$ cat config.mk
export PLATFORM = ihp-sg13g2
export DESIGN_NAME = apb_regbank_slave
export DESIGN_NICKNAME = d
export VERILOG_FILES = /design/src/rtl/apb_regbank_slave.sv
export SDC_FILE = /design/constraint.sdc
export NUM_CORES = 1
export LEC_CHECK = 0
export ABC_AREA = 1
export BUFFER_PORTS_ARGS = -buffer_cell sg13g2_buf_4
export CAP_MARGIN = 20
export CORE_ASPECT_RATIO = 0.9
export CORE_MARGIN = 22
export CORE_UTILIZATION = 38
export CTS_CLUSTER_DIAMETER = 50
export DETAILED_ROUTE_END_ITERATION = 10
export SYNTH_ARGS = -nofsm -noshare
export SYNTH_HDL_FRONTEND = slang
export SYNTH_SLANG_ARGS = --single-unit
export TNS_END_PERCENT = 5
$ cat constraint.sdc
create_clock -name system_clock -period 1.81 [get_ports system_clock]
set_clock_uncertainty 0.2 [all_clocks]
set_input_delay 0.0905 -clock system_clock [delete_from_list [all_inputs] [get_ports system_clock]]
set_output_delay 0.0905 -clock system_clock [all_outputs]
set_load 0.01 [all_outputs]
$ cat src/rtl/apb_regbank_slave.sv
// apb_regbank_slave: APB4 register bank with byte strobes, programmable wait states, pslverr and sticky protocol-error flag
module apb_regbank_slave #(
  parameter int ADDR = 32,
  parameter int DATA = 32,
  parameter int NUM_REGS = 16,
  parameter int BASE_ADDR = 0,
  parameter int PRIV_REGS = 1,
  parameter logic [DATA-1:0] RESET_VAL = '0
) (
  input  logic                     system_clock,
  input  logic                     reset,
  input  logic                     psel,
  input  logic                     penable,
  input  logic                     pwrite,
  input  logic [ADDR-1:0]          paddr,
  input  logic [DATA-1:0]          pwdata,
  input  logic [DATA/8-1:0]        pstrb,
  input  logic [2:0]               pprot,
  input  logic [3:0]               wait_cfg,
  output logic [DATA-1:0]          prdata,
  output logic                     pready,
  output logic                     pslverr,
  output logic                     prot_err,
  output logic [NUM_REGS*DATA-1:0] reg_q
);
  localparam int IW = NUM_REGS > 1 ? $clog2(NUM_REGS) : 1;
  localparam logic [ADDR-1:0] BA = ADDR'(BASE_ADDR);
  localparam logic [ADDR-1:0] NR = ADDR'(NUM_REGS);
  localparam logic [ADDR-1:0] PR = ADDR'(PRIV_REGS);
  typedef enum logic {IDLE, ACCESS} state_t;
  state_t state;
  logic [3:0] cnt;
  logic [ADDR-1:0] a_addr, d_addr, off;
  logic [DATA-1:0] a_wdata, rd_val;
  logic [DATA/8-1:0] a_strb;
  logic a_write, a_prot, d_write, d_prot, dec_err, violation;
  logic [IW-1:0] dec_idx;
  logic [DATA-1:0] regs [NUM_REGS];
  logic unused_prot;
  assign unused_prot = ^pprot[2:1];
  // Decode the live bus during setup and the latched request during access.
  always_comb begin
    d_addr = state == ACCESS ? a_addr : paddr;
    d_write = state == ACCESS ? a_write : pwrite;
    d_prot = state == ACCESS ? a_prot : pprot[0];
    off = d_addr - BA;
    dec_err = (|d_addr[1:0]) || d_addr < BA || (off >> 2) >= NR || ((off >> 2) < PR && !d_prot);
    dec_idx = IW'(off >> 2);
    rd_val = (dec_err || d_write) ? '0 : regs[dec_idx];
    violation = state == IDLE ? penable
              : ((!pready && !psel) || paddr != a_addr || pwrite != a_write || pwdata != a_wdata);
  end
  always_ff @(posedge system_clock) begin
    if (reset) begin
      state <= IDLE;
      cnt <= '0;
      pready <= 1'b0;
      pslverr <= 1'b0;
      prdata <= '0;
      prot_err <= 1'b0;
      a_addr <= '0;
      a_write <= 1'b0;
      a_wdata <= '0;
      a_strb <= '0;
      a_prot <= 1'b0;
      for (int i = 0; i < NUM_REGS; i++) regs[i] <= RESET_VAL;
    end else if (violation) begin
      prot_err <= 1'b1;
      state <= IDLE;
      pready <= 1'b0;
      pslverr <= 1'b0;
      prdata <= '0;
    end else if (state == IDLE) begin
      if (psel) begin
        state <= ACCESS;
        a_addr <= paddr;
        a_write <= pwrite;
        a_wdata <= pwdata;
        a_strb <= pstrb;
        a_prot <= pprot[0];
        cnt <= wait_cfg;
        pready <= wait_cfg == 4'd0;
        pslverr <= wait_cfg == 4'd0 && dec_err;
        prdata <= wait_cfg == 4'd0 ? rd_val : '0;
      end
    end else if (pready) begin
      state <= IDLE;
      pready <= 1'b0;
      pslverr <= 1'b0;
      prdata <= '0;
      if (a_write && !dec_err)
        for (int b = 0; b < DATA/8; b++)
          if (a_strb[b]) regs[dec_idx][b*8 +: 8] <= a_wdata[b*8 +: 8];
    end else begin
      cnt <= cnt - 4'd1;
      pready <= cnt == 4'd1;
      pslverr <= cnt == 4'd1 && dec_err;
      prdata <= cnt == 4'd1 ? rd_val : '0;
    end
  end
  for (genvar g = 0; g < NUM_REGS; g++) assign reg_q[g*DATA +: DATA] = regs[g];
endmodule
==> results.md, run 1 <==
- N_taps: 0
- Hold WC Path Type: in -> reg
- WL/cell: approximately 36 µm
- Peak fanout along the critical path: 8
- Largest net degree at the start of global routing: 17
- Iter 0 DRT Violations: roughly 2,600
- Worst-Margin Slew: ~0.42 ns
- Crit path top cell by count: buf_8
- WL Metal4: 12.0 mm
- FF+latch count, synth: a little over 600
- Metal2 wire length: approximately 100 mm
- Biggest area consumer among synthesized cells: dfrbpq_1
- PwrDens: about 470 nW/µm²
- CTS Buffer Depth: 4
- Top cell type's share of synthesized area: 50.7%
- Routed vias: between 30,000 and 40,000
- # port buffers: roughly 620
- Num Clock Sinks: between 600 and 700
- Crit-path leading delay family: simple AND/OR/NAND/NOR gates
- Row count: just under 100
- Root Buffer: buf_16
- Vias in the first global route: 34,600
- First-pass detailed-route iteration total: 5
- Final wirelength: between 200 and 250 mm
- Comb power frac: 5.3%
- Mapped Cells: approximately 3,800
- Failing checks: fanout limit, setup timing
- Clk Latency, worst-skew pair: about 0.40 ns
- Post-synthesis sequential area ratio: between 50 and 60%
- Sequential Power Share: 44.2%
- Int Pwr: roughly 35 mW
- Die Footprint: between 150,000 and 200,000 µm²
- Final worst-path cycle share: 115%
- Average size of a mapped cell: roughly 16 µm²
- Top_reg_cell synth: dfrbpq_1
- CP required: between 1.5 and 2 ns
- DP Cell Count: roughly 5,500
- Status: finished with violations
- Die W: roughly 460 µm
- Clock transition at the registers of the reported paths: roughly 0.02 ns
- Sw Share: between 10% and 20%
- Wire length on Metal3: between 90 and 100 mm
- Vias per inst: 5.97
- Final Util: between 50% and 60%
- Worst relative slew slack: roughly 83%
- Htree depth: 5
- Critical path type: reg -> reg
- Final slew viol count: 0
- GP Congestion: around 0.60
- First-pass GRT wire length: a little under 300 mm
- LEAKAGE: a little under 5000 nW
- Ant diodes: 0
- Crit path cell chain: buf_8 -> buf_2 -> nor2_2 -> nand3_1 -> nor2_2 -> nand2_2 -> nand2_2 -> nand3_1 -> buf_8 -> buf_16 -> nor2_2 -> nor2b_2 -> buf_8 -> buf_8 -> buf_4 -> nand3_1 -> nand2_1
- Crit path largest cell delay: between 0.15 and 0.2 ns
- Slowest stage cell, crit path: dfrbpq_2
- Share of cells above drive strength 1: approximately a quarter
- Clock power frac: 50.5%
- RSZ-0062 raised after global routing: yes
- Initial antenna violation count: 0
- Worst vdd ir: approximately 26 mV
- WP buf/inv: 7
- Peak Freq: about 480 MHz
- Post-synthesis cell area: between 60,000 and 70,000 µm²
- Nature of the critical path endpoint: register
- Max-fanout violation count: 1
- Final Hold Viols: 0
- Starting Density: 38.4%
- Yosys warns: 1
- Final Non-Filler Cells: 5,853
- Residual DRC: 0
- Critical Path AT: 2.15 ns
- Psw: 7.52 mW
- Area delta synth->final: 50.4%
- Final #Nets: between 5,000 and 6,000
- GRT Total Usage: between 10 and 15%
- Fillers: 8,331
- Final WS setup: -0.265 ns
- Io pins: approximately 630
- Most common cell after layout, fill and taps aside: nand3_1
- GR Overflow Total: 0
- Fin crit period: approximately 2.1 ns
- CTS tree: done
- Max-cap violations: 0
- Most frequent cells in the layout: 1,043 x nand3_1, 709 x nand2_1, 709 x buf_4
- Crit start category: register
- DIE HEIGHT: 421 µm
- Final setup vio count: approximately 550
- Core Region: approximately 160,000 µm²
- Num CTS Buffers: roughly 160
- Dpl hpwl: roughly 170 mm
- Yosys cell types: 29
- ANT nets after route: 0
- Largest cells by area after synthesis: dfrbpq_1 51%, nand3_1 16%, nand2_1 8.9%
-- cell families after synthesis --
| logic type | Yosys count | share of synthesized area (%) |
|---|---|---|
| buffers and inverters | 551 | 11.0 |
| AOI/OAI and AO/OA | 586 | 9.89 |
| other | 1 | 0.0121 |
| and+or+nand+nor | 1983 | 27.7 |
| xor gates and xnor gates | 31 | 0.748 |
| DFF | 622 | 50.7 |
-- path summary, 6_finish.rpt --
check        startpoint           to  slack [ns]  cells past startpoint
max               state  regs[6][19]       -0.27                     17
min reg2reg    prot_err     prot_err        0.10                      2
min          pwdata[26]  a_wdata[26]        0.08                      4
max reg2reg       state  regs[6][19]       -0.27                     17
-- Yosys cell counts, types with 6 or more instances --
master       n
nor2_1      90
dfrbpq_1   622
o21ai_1    121
xor2_1      16
nor2b_1      7
a21o_1      32
a21oi_1    143
a22oi_1    290
buf_2      105
nand3_1   1043
buf_16      48
buf_1      237
inv_1      102
nand4_1     70
nand2_1    736
nor3_1      15
nor2_2       6
xnor2_1     15
buf_8       38
buf_4       19
-- power by group through the flow --
stage / clock network [mW] / logic, mW / registers, mW
after floorplan: 0 / 0.958 / 18.9
after global placement: 0 / 2.00 / 19.0
after detailed placement: 0 / 2.01 / 19.0
after CTS: 21.5 / 2.21 / 18.8
after global routing: 22.1 / 2.47 / 18.8
final: 21.5 / 2.28 / 18.8
-- worst min-delay path: stages --
cell and delay [ns]:
buf_4 0.06, dlygate4sd3_1 0.37, o21ai_1 0.09, a21oi_1 0.03
-- timing repair --
item                       in CTS  in global routing
pin swaps                      90                231
gates resized for setup       211                106
setup endpoints to repair     553                568
setup buffers                  44                  9
hold buffers                   78                  0
hold endpoints to repair       84                  0
-- layer usage --
layer,GRT usage [%],part of all wire (%)
Metal3,23.4,47
Metal2,31.2,47
Metal5,0,0.21
Metal4,0.808,5.7
-- final cells by class --
type                    count  area (µm²)  area share, %
multi-input cells        2600       23300           25.8
clock buffers             200        8680           9.59
inverters                 104         610          0.674
repair buffers           1656       22500           24.9
clock inverters            49         376          0.415
flip-flops and latches    622       30500           33.7
tie cells                 622        4510           4.99
-- registers in the layout (all words and copies together) (netlist names) --
register and cells:
prdata 32, prot_err 1, pslverr 1, a_wdata 32
pready 1, a_prot 1, cnt 4, regs 512
state 1, a_write 1, a_strb 4, a_addr 32
-- per-stage QoR --
| step | power [mW] | cell area, µm² | setup TNS, ns | setup WS [ns] | hold WS [ns] |
|---|---|---|---|---|---|
| 2_1_floorplan | 19.9 | 64700 | 0 | 0.00917 | 0.0312 |
| 3_3_place_gp | 21.0 | 77400 | -342.02 | -0.819 | 0.0362 |
| 3_5_place_dp | 21.0 | 77400 | -365.21 | -0.958 | 0.0402 |
| 4_1_cts | 42.5 | 89500 | -98.99 | -0.232 | 0.0133 |
| 5_1_grt | 43.4 | 90500 | -171.69 | -0.385 | 0.0270 |
| 6_report | 42.6 | 90500 | -106.73 | -0.265 | 0.0825 |
Note: power is estimated with default switching activity, not from simulation.
==> run 2: changes to the inputs <==
CORE_MARGIN = unset   (was 22)
MAX_ROUTING_LAYER = Metal4   (was unset)
==> results.md, run 2 (same netlist as run 1, synthesis figures left out) <==
- Num CTS Buffers: 165 (was 163)
- Max-fanout violation count: 1 (unchanged)
- Final Util: 57.5% (was 57.7%)
- Post-placement worst setup slack: -0.692 ns (was -0.958 ns)
- CTS Buffer Depth: 4 (unchanged)
- Final wirelength: 212 mm (was 213 mm)
- Wire length on Metal3: 100 mm (was 99.9 mm)
- R2r setup slk: -0.31 ns (was -0.27 ns)
- Iter 0 DRT Violations: 2,527 (was 2,568)
- # port buffers: 624 (unchanged)
- Worst-Margin Slew: 0.426 ns (was 0.417 ns)
- Failing checks: fanout limit, setup timing (unchanged)
- Reg2Reg Depth: 13 (was 17)
- Final worst-path cycle share: 117% (was 115%)
- Routed vias: 35,200 (was 34,900)
- RSZ-0062 raised after global routing: yes (unchanged)
- Largest register FFs: 512 (unchanged)
- Initial antenna violation count: 0 (unchanged)
- Core Region: 157,000 µm² (unchanged)
- Fillers: 8,353 (was 8,331)
- Critical Path AT: 2.20 ns (was 2.15 ns)
- Worst r2r src: a_addr[13] (was state)
- Final setup vio count: 549 (was 547)
- Highest metal used: Metal4 (was Metal5)
- Num Clock Sinks: 622 (unchanged)
- Max-cap violations: 0 (unchanged)
- Row count: 99 (unchanged)
- Residual DRC: 0 (unchanged)
- Worst vdd ir: 16.1 mV (was 25.6 mV)
- GRT Total Usage: 19.6% (was 13.7%)
- GR Overflow Total: 0 (unchanged)
- Post-route cell area: 90,200 µm² (was 90,500 µm²)
- Root Buffer: buf_16 (unchanged)
- GP Congestion: 0.741 (was 0.601)
- LEAKAGE: 4970 nW (was 4960 nW)
- Ant diodes: 0 (unchanged)
- Hold WC Path Type: in -> reg (unchanged)
- WL/cell: 36.2 µm (was 36.4 µm)
- Clk Latency, worst-skew pair: 0.40 ns (about the same)
- Most frequent cells in the layout: 1,043 x nand3_1, 733 x buf_4, 709 x nand2_1 (was 1,043 x nand3_1, 709 x nand2_1, 709 x buf_4)
- Critical hold path startpoint: reset (was pwdata[26])
- Clock transition at the registers of the reported paths: 0.02 ns (about the same)
- Io pins: 627 (unchanged)
- Status: finished with violations (unchanged)
- PwrDens: 469 nW/µm² (was 471 nW/µm²)
- Peak Freq: 471 MHz (was 482 MHz)
- Metal2 wire length: 100 mm (about the same)
- Htree depth: 5 (unchanged)
- TNS Setup: -121.62 ns (was -106.73 ns)
- Peak fanout along the critical path: 8 (unchanged)
- Vias in the first global route: 35,300 (was 34,600)
- CTS tree: done (unchanged)
- First-pass detailed-route iteration total: 5 (unchanged)
- Die Footprint: 187,000 µm² (was 195,000 µm²)
- Final Hold Viols: 0 (unchanged)
- Fin crit period: 2.12 ns (was 2.08 ns)
- Dpl hpwl: 169 mm (was 170 mm)
- Dpl cell area: 78,200 µm² (was 77,400 µm²)
- Share of cells above drive strength 1: 24.0% (was 24.1%)
- Final WS setup: -0.314 ns (was -0.265 ns)
- First-pass GRT wire length: 299 mm (was 298 mm)
- Top reg by flops: regs (unchanged)
- WHS Path Cells: 5 (was 4)
- Vias per inst: 6.00 (was 5.97)
- ANT nets after route: 0 (unchanged)
- Critical path type: reg -> reg (unchanged)
- Starting Density: 38.4% (unchanged)
- Crit start category: register (unchanged)
- Die W: 454 µm (was 463 µm)
- Reg-to-Reg End: regs[5][12] (was regs[6][19])
- DIE HEIGHT: 412 µm (was 421 µm)
- Worst Hold End: cnt[2] (was a_wdata[26])
- WL Metal4: 11.5 mm (was 12.0 mm)
- Nature of the critical path endpoint: register (unchanged)
- Most common cell after layout, fill and taps aside: nand3_1 (unchanged)
- Worst relative slew slack: 83.0% (was 83.4%)
- N_taps: 0 (unchanged)
- Final slew viol count: 0 (unchanged)
- CP required: 1.89 ns (about the same)
- Area delta synth->final: 49.9% (was 50.4%)
- Final #Nets: 5,856 (was 5,849)
- Largest net degree at the start of global routing: 17 (unchanged)
-- run 2: worst max-delay path, cell delays in order, from the launching register on --
cell and delay [ns]:
dfrbpq_1 0.18, inv_1 0.05, nand2_1 0.06, nor3_1 0.18, nand2_1 0.08, a21oi_1 0.13, nand3_1 0.15, buf_8 0.12
nor2_2 0.18, buf_2 0.21, nand4_1 0.18, buf_4 0.15, nand3_1 0.05, nand2_1 0.07
-- run 2: metrics by stage --
stage                     hold slack (ns)  total power, mW  cells
after floorplan                    0.0312             19.9   4395
after global placement             0.0356             21.0   5514
after detailed placement           0.0359             21.0   5516
after CTS                          0.0162             42.2   5848
after global routing               0.0341             43.1   5857
final                              0.0896             42.3   5857
-- run 2: final cells by class --
type                            count  area [µm²]  area share [%]
Sequential cell                   622       30500            33.8
Tie cell                          622        4510            5.01
Timing Repair Buffer             1661       22400            24.8
Clock inverter                     54         419           0.465
Inverter                          104         584           0.648
Multi-Input combinational cell   2600       23300            25.8
Clock buffer                      194        8500            9.42
-- run 2: repair_timing --
item                                   CTS  global route
pin swaps                              135           118
hold buffers                            81             0
setup buffers                            3             9
setup endpoints to repair              552           553
endpoints found under the hold margin   92             0
gates resized for setup                155            79
-- run 2: how the worst max path moves through the flow --
stage	startpoint	endpoint	slack, ns	depth (start not counted)
2_1_floorplan	state	regs[2][9]	0.009	18
3_3_place_gp	pwdata[12]	prdata[22]	-0.54	13
3_5_place_dp	a_wdata[12]	regs[8][12]	-0.69	16
4_1_cts	a_wdata[12]	regs[4][1]	-0.39	15
5_1_grt	a_wdata[12]	regs[14][4]	-0.50	15
6_report	a_addr[13]	regs[5][12]	-0.31	13
-- run 2: metal layers --
metal,up-vias,track usage (%)
Metal5,-,-
Metal4,0,0.955
Metal3,1548,24.4
Metal2,16500,32.2
Metal1,17100,-
-- run 2: where the power goes --
group | switching (mW) | internal [mW]
clock network | 6.00 | 15.2
registers | 0.0439 | 18.8
logic | 1.46 | 0.874
total | 7.50 | 34.8
==> run 3: changes to the inputs <==
ABC_AREA = unset   (was 1)
==> results.md, run 3 <==
- First-pass detailed-route iteration total: 6 (was 5)
- Vias per inst: 5.98 (was 6.00)
- WP buf/inv: 5 (was 4)
- Final slew viol count: 0 (unchanged)
- Post-synthesis cell area: 61,800 µm² (was 60,200 µm²)
- Final Util: 57.0% (was 57.5%)
- Final worst-path cycle share: 117% (about the same)
- Nature of the critical path endpoint: register (unchanged)
- Largest net degree at the start of global routing: 17 (unchanged)
- Num CTS Buffers: 129 (was 165)
- Final WS setup: -0.309 ns (was -0.314 ns)
- Final setup vio count: 549 (unchanged)
- R2r setup slk: -0.31 ns (about the same)
- Clock transition at the registers of the reported paths: 0.02 ns (about the same)
- Reg2Reg Depth: 12 (was 13)
- Core Region: 161,000 µm² (was 157,000 µm²)
- Die W: 460 µm (was 454 µm)
- Hold WC Path Type: in -> reg (unchanged)
- Yosys warns: 1 (unchanged)
- CP required: 1.82 ns (was 1.89 ns)
- Crit start category: register (unchanged)
- Dpl hpwl: 165 mm (was 169 mm)
- Routed vias: 32,100 (was 35,200)
- Post-placement worst setup slack: -0.542 ns (was -0.692 ns)
- Final wirelength: 205 mm (was 212 mm)
- Ant diodes: 0 (unchanged)
- Peak Freq: 472 MHz (was 471 MHz)
- Worst-Margin Slew: 0.432 ns (was 0.426 ns)
- First-pass GRT wire length: 287 mm (was 299 mm)
- CTS tree: done (unchanged)
- Max-fanout violation count: 1 (unchanged)
- Initial antenna violation count: 0 (unchanged)
- Critical path type: reg -> reg (unchanged)
- Vias in the first global route: 32,600 (was 35,300)
- Most frequent cells in the layout: 779 x o21ai_1, 747 x buf_4, 622 x tiehi (was 1,043 x nand3_1, 733 x buf_4, 709 x nand2_1)
- Iter 0 DRT Violations: 2,236 (was 2,527)
- DP Cell Count: 5,034 (was 5,516)
- WHS Path Cells: 6 (was 5)
- Row count: 100 (was 99)
- Worst relative slew slack: 82.8% (was 83.0%)
- Worst vdd ir: 19.1 mV (was 16.1 mV)
- Dpl cell area: 80,500 µm² (was 78,200 µm²)
- Mapped Cells: 3,411 (was 3,774)
- Total Power: 38.4 mW (was 42.3 mW)
- Yosys cell types: 35 (was 29)
- Post-synthesis sequential area ratio: 49.3% (was 50.7%)
- Root Buffer: buf_16 (unchanged)
- Final Hold Viols: 0 (unchanged)
- GR Overflow Total: 0 (unchanged)
- Biggest area consumer among synthesized cells: dfrbpq_1 (unchanged)
- DIE HEIGHT: 418 µm (was 412 µm)
- Commonest cells in the netlist: 779 x o21ai_1, 622 x dfrbpq_1, 560 x nor2b_1 (was 1,043 x nand3_1, 736 x nand2_1, 622 x dfrbpq_1)
- Htree depth: 4 (was 5)
- PwrDens: 420 nW/µm² (was 469 nW/µm²)
- Num Clock Sinks: 622 (unchanged)
- Final #Nets: 5,366 (was 5,856)
- Max-cap violations: 0 (unchanged)
- Min Hold Slack: 0.0690 ns (was 0.0896 ns)
- Die Footprint: 192,000 µm² (was 187,000 µm²)
- ANT nets after route: 0 (unchanged)
- Share of cells above drive strength 1: 24.5% (was 24.0%)
- N_taps: 0 (unchanged)
- Area delta synth->final: 47.9% (was 49.9%)
- Largest cells by area after synthesis: dfrbpq_1 49%, o21ai_1 11%, nor2b_1 8.2% (was dfrbpq_1 51%, nand3_1 16%, nand2_1 8.9%)
- Crit path largest cell delay: 0.22 ns (was 0.21 ns)
- Starting Density: 38.5% (was 38.4%)
- WL/cell: 38.3 µm (was 36.2 µm)
- Failing checks: fanout limit, setup timing (unchanged)
- Io pins: 627 (unchanged)
- Status: finished with violations (unchanged)
- Worst r2r src: a_addr[7] (was a_addr[13])
- Largest register FFs: 512 (unchanged)
- GRT Total Usage: 18.3% (was 19.6%)
- Top_reg_cell synth: dfrbpq_1 (unchanged)
- Most common cell after layout, fill and taps aside: o21ai_1 (was nand3_1)
- Fin crit period: 2.12 ns (about the same)
- LEAKAGE: 5150 nW (was 4970 nW)
- Final Non-Filler Cells: 5,361 (was 5,857)
- Post-route cell area: 91,500 µm² (was 90,200 µm²)
- Peak fanout along the critical path: 8 (unchanged)
- Reg-to-Reg End: regs[9][6] (was regs[5][12])
- GP Congestion: 0.735 (was 0.741)
- Residual DRC: 0 (unchanged)
- TNS Setup: -115.40 ns (was -121.62 ns)
- Top cell type's share of synthesized area: 49.3% (was 50.7%)
- Critical hold path startpoint: penable (was reset)
- Count leader, synth: o21ai_1 (was nand3_1)
- # port buffers: 624 (unchanged)
- Crit path cell chain: nor2b_1 -> buf_1 -> nor4_2 -> and4_1 -> and3_1 -> a21o_2 -> buf_8 -> buf_1 -> nand3_1 -> buf_4 -> buf_8 -> o21ai_1 (was inv_1 -> nand2_1 -> nor3_1 -> nand2_1 -> a21oi_1 -> nand3_1 -> buf_8 -> nor2_2 -> buf_2 -> nand4_1 -> buf_4 -> nand3_1 -> nand2_1)
- Top reg by flops: regs (unchanged)
- Worst Hold End: a_strb[3] (was cnt[2])
- Clk Latency, worst-skew pair: 0.36 ns (was 0.40 ns)
- Average size of a mapped cell: 18.1 µm² (was 15.9 µm²)
- FF+latch count, synth: 622 (unchanged)
- Crit-path leading delay family: simple AND/OR/NAND/NOR gates (unchanged)
- RSZ-0062 raised after global routing: yes (unchanged)
- Slowest stage cell, crit path: dfrbpq_1 (was buf_2)
- Critical Path AT: 2.13 ns (was 2.20 ns)
- CTS Buffer Depth: 3 (was 4)
-- run 3: cell count changes in the layout (fill, tap and decap cells not counted), sizes merged, moves of 154 or more --
cell	previous run	this run
nand3	1043	22
a22oi	290	98
nor2b	11	560
buf	1774	1620
o21ai	121	779
nand2	739	222
-- run 3: kinds of logic (layout without fill, tap and decap cells) --
family | Yosys count | after routing | share of synthesized area (%)
other | 1 | 622 | 0.0117
flip-flops | 622 | 622 | 49.3
AO/OA/AOI/OAI | 963 | 963 | 14.4
AND/OR/NAND/NOR | 1088 | 1088 | 16.0
multiplexers | 259 | 259 | 11.7
XOR/XNOR | 41 | 41 | 0.962
buffers and inverters | 437 | 1766 | 7.58
-- run 3: repair_timing --
item                                   in CTS  in global routing
pin swaps                                 251                 88
endpoints found under the hold margin      89                  0
setup buffers                              18                 15
setup endpoints to repair                 547                567
hold buffers                               90                  0
gates resized for setup                   170                 63
-- run 3: worst reg2reg max path, stage by stage, from the launching register on --
cell	delay, ns
dfrbpq_1	0.22
nor2b_1	0.10
buf_1	0.10
nor4_2	0.16
and4_1	0.22
and3_1	0.16
a21o_2	0.20
buf_8	0.12
buf_1	0.07
nand3_1	0.10
buf_4	0.12
buf_8	0.09
o21ai_1	0.10
-- run 3: per-layer routing --
metal   GRT usage [%]  wire length (µm)  up-vias
Metal2           29.5             97400    15200
Metal4          0.153              7030        0
Metal5              -                 0        -
Metal1              -                 -    15800
Metal3           24.0            101000     1057
-- run 3: cell type report --
cell class	count	area, µm²
tie	622	4510
fill	8320	69100
clock inverter	46	343
multi-input combinational	2351	27000
inverter	10	59.9
sequential	622	30500
timing repair buffer	1550	22200
clock buffer	160	6870
-- run 3: power by group --
group          internal, mW  switching, mW
clock network          12.2           5.33
logic                  1.08           1.04
registers              18.7         0.0383
-- run 3: worst max-delay path by stage --
| stage | endpoint | slack [ns] | start | cells after the start |
|---|---|---|---|---|
| 6_report | regs[9][6] | -0.31 | a_addr[7] | 12 |
| 5_1_grt | regs[12][23] | -0.43 | a_addr[28] | 11 |
| 4_1_cts | regs[12][2] | -0.26 | a_wdata[13] | 12 |
| 3_5_place_dp | regs[8][19] | -0.54 | a_wdata[13] | 13 |
| 3_3_place_gp | regs[7][7] | -0.33 | a_wdata[13] | 12 |
| 2_1_floorplan | regs[4][6] | 0.01 | a_wdata[29] | 13 |
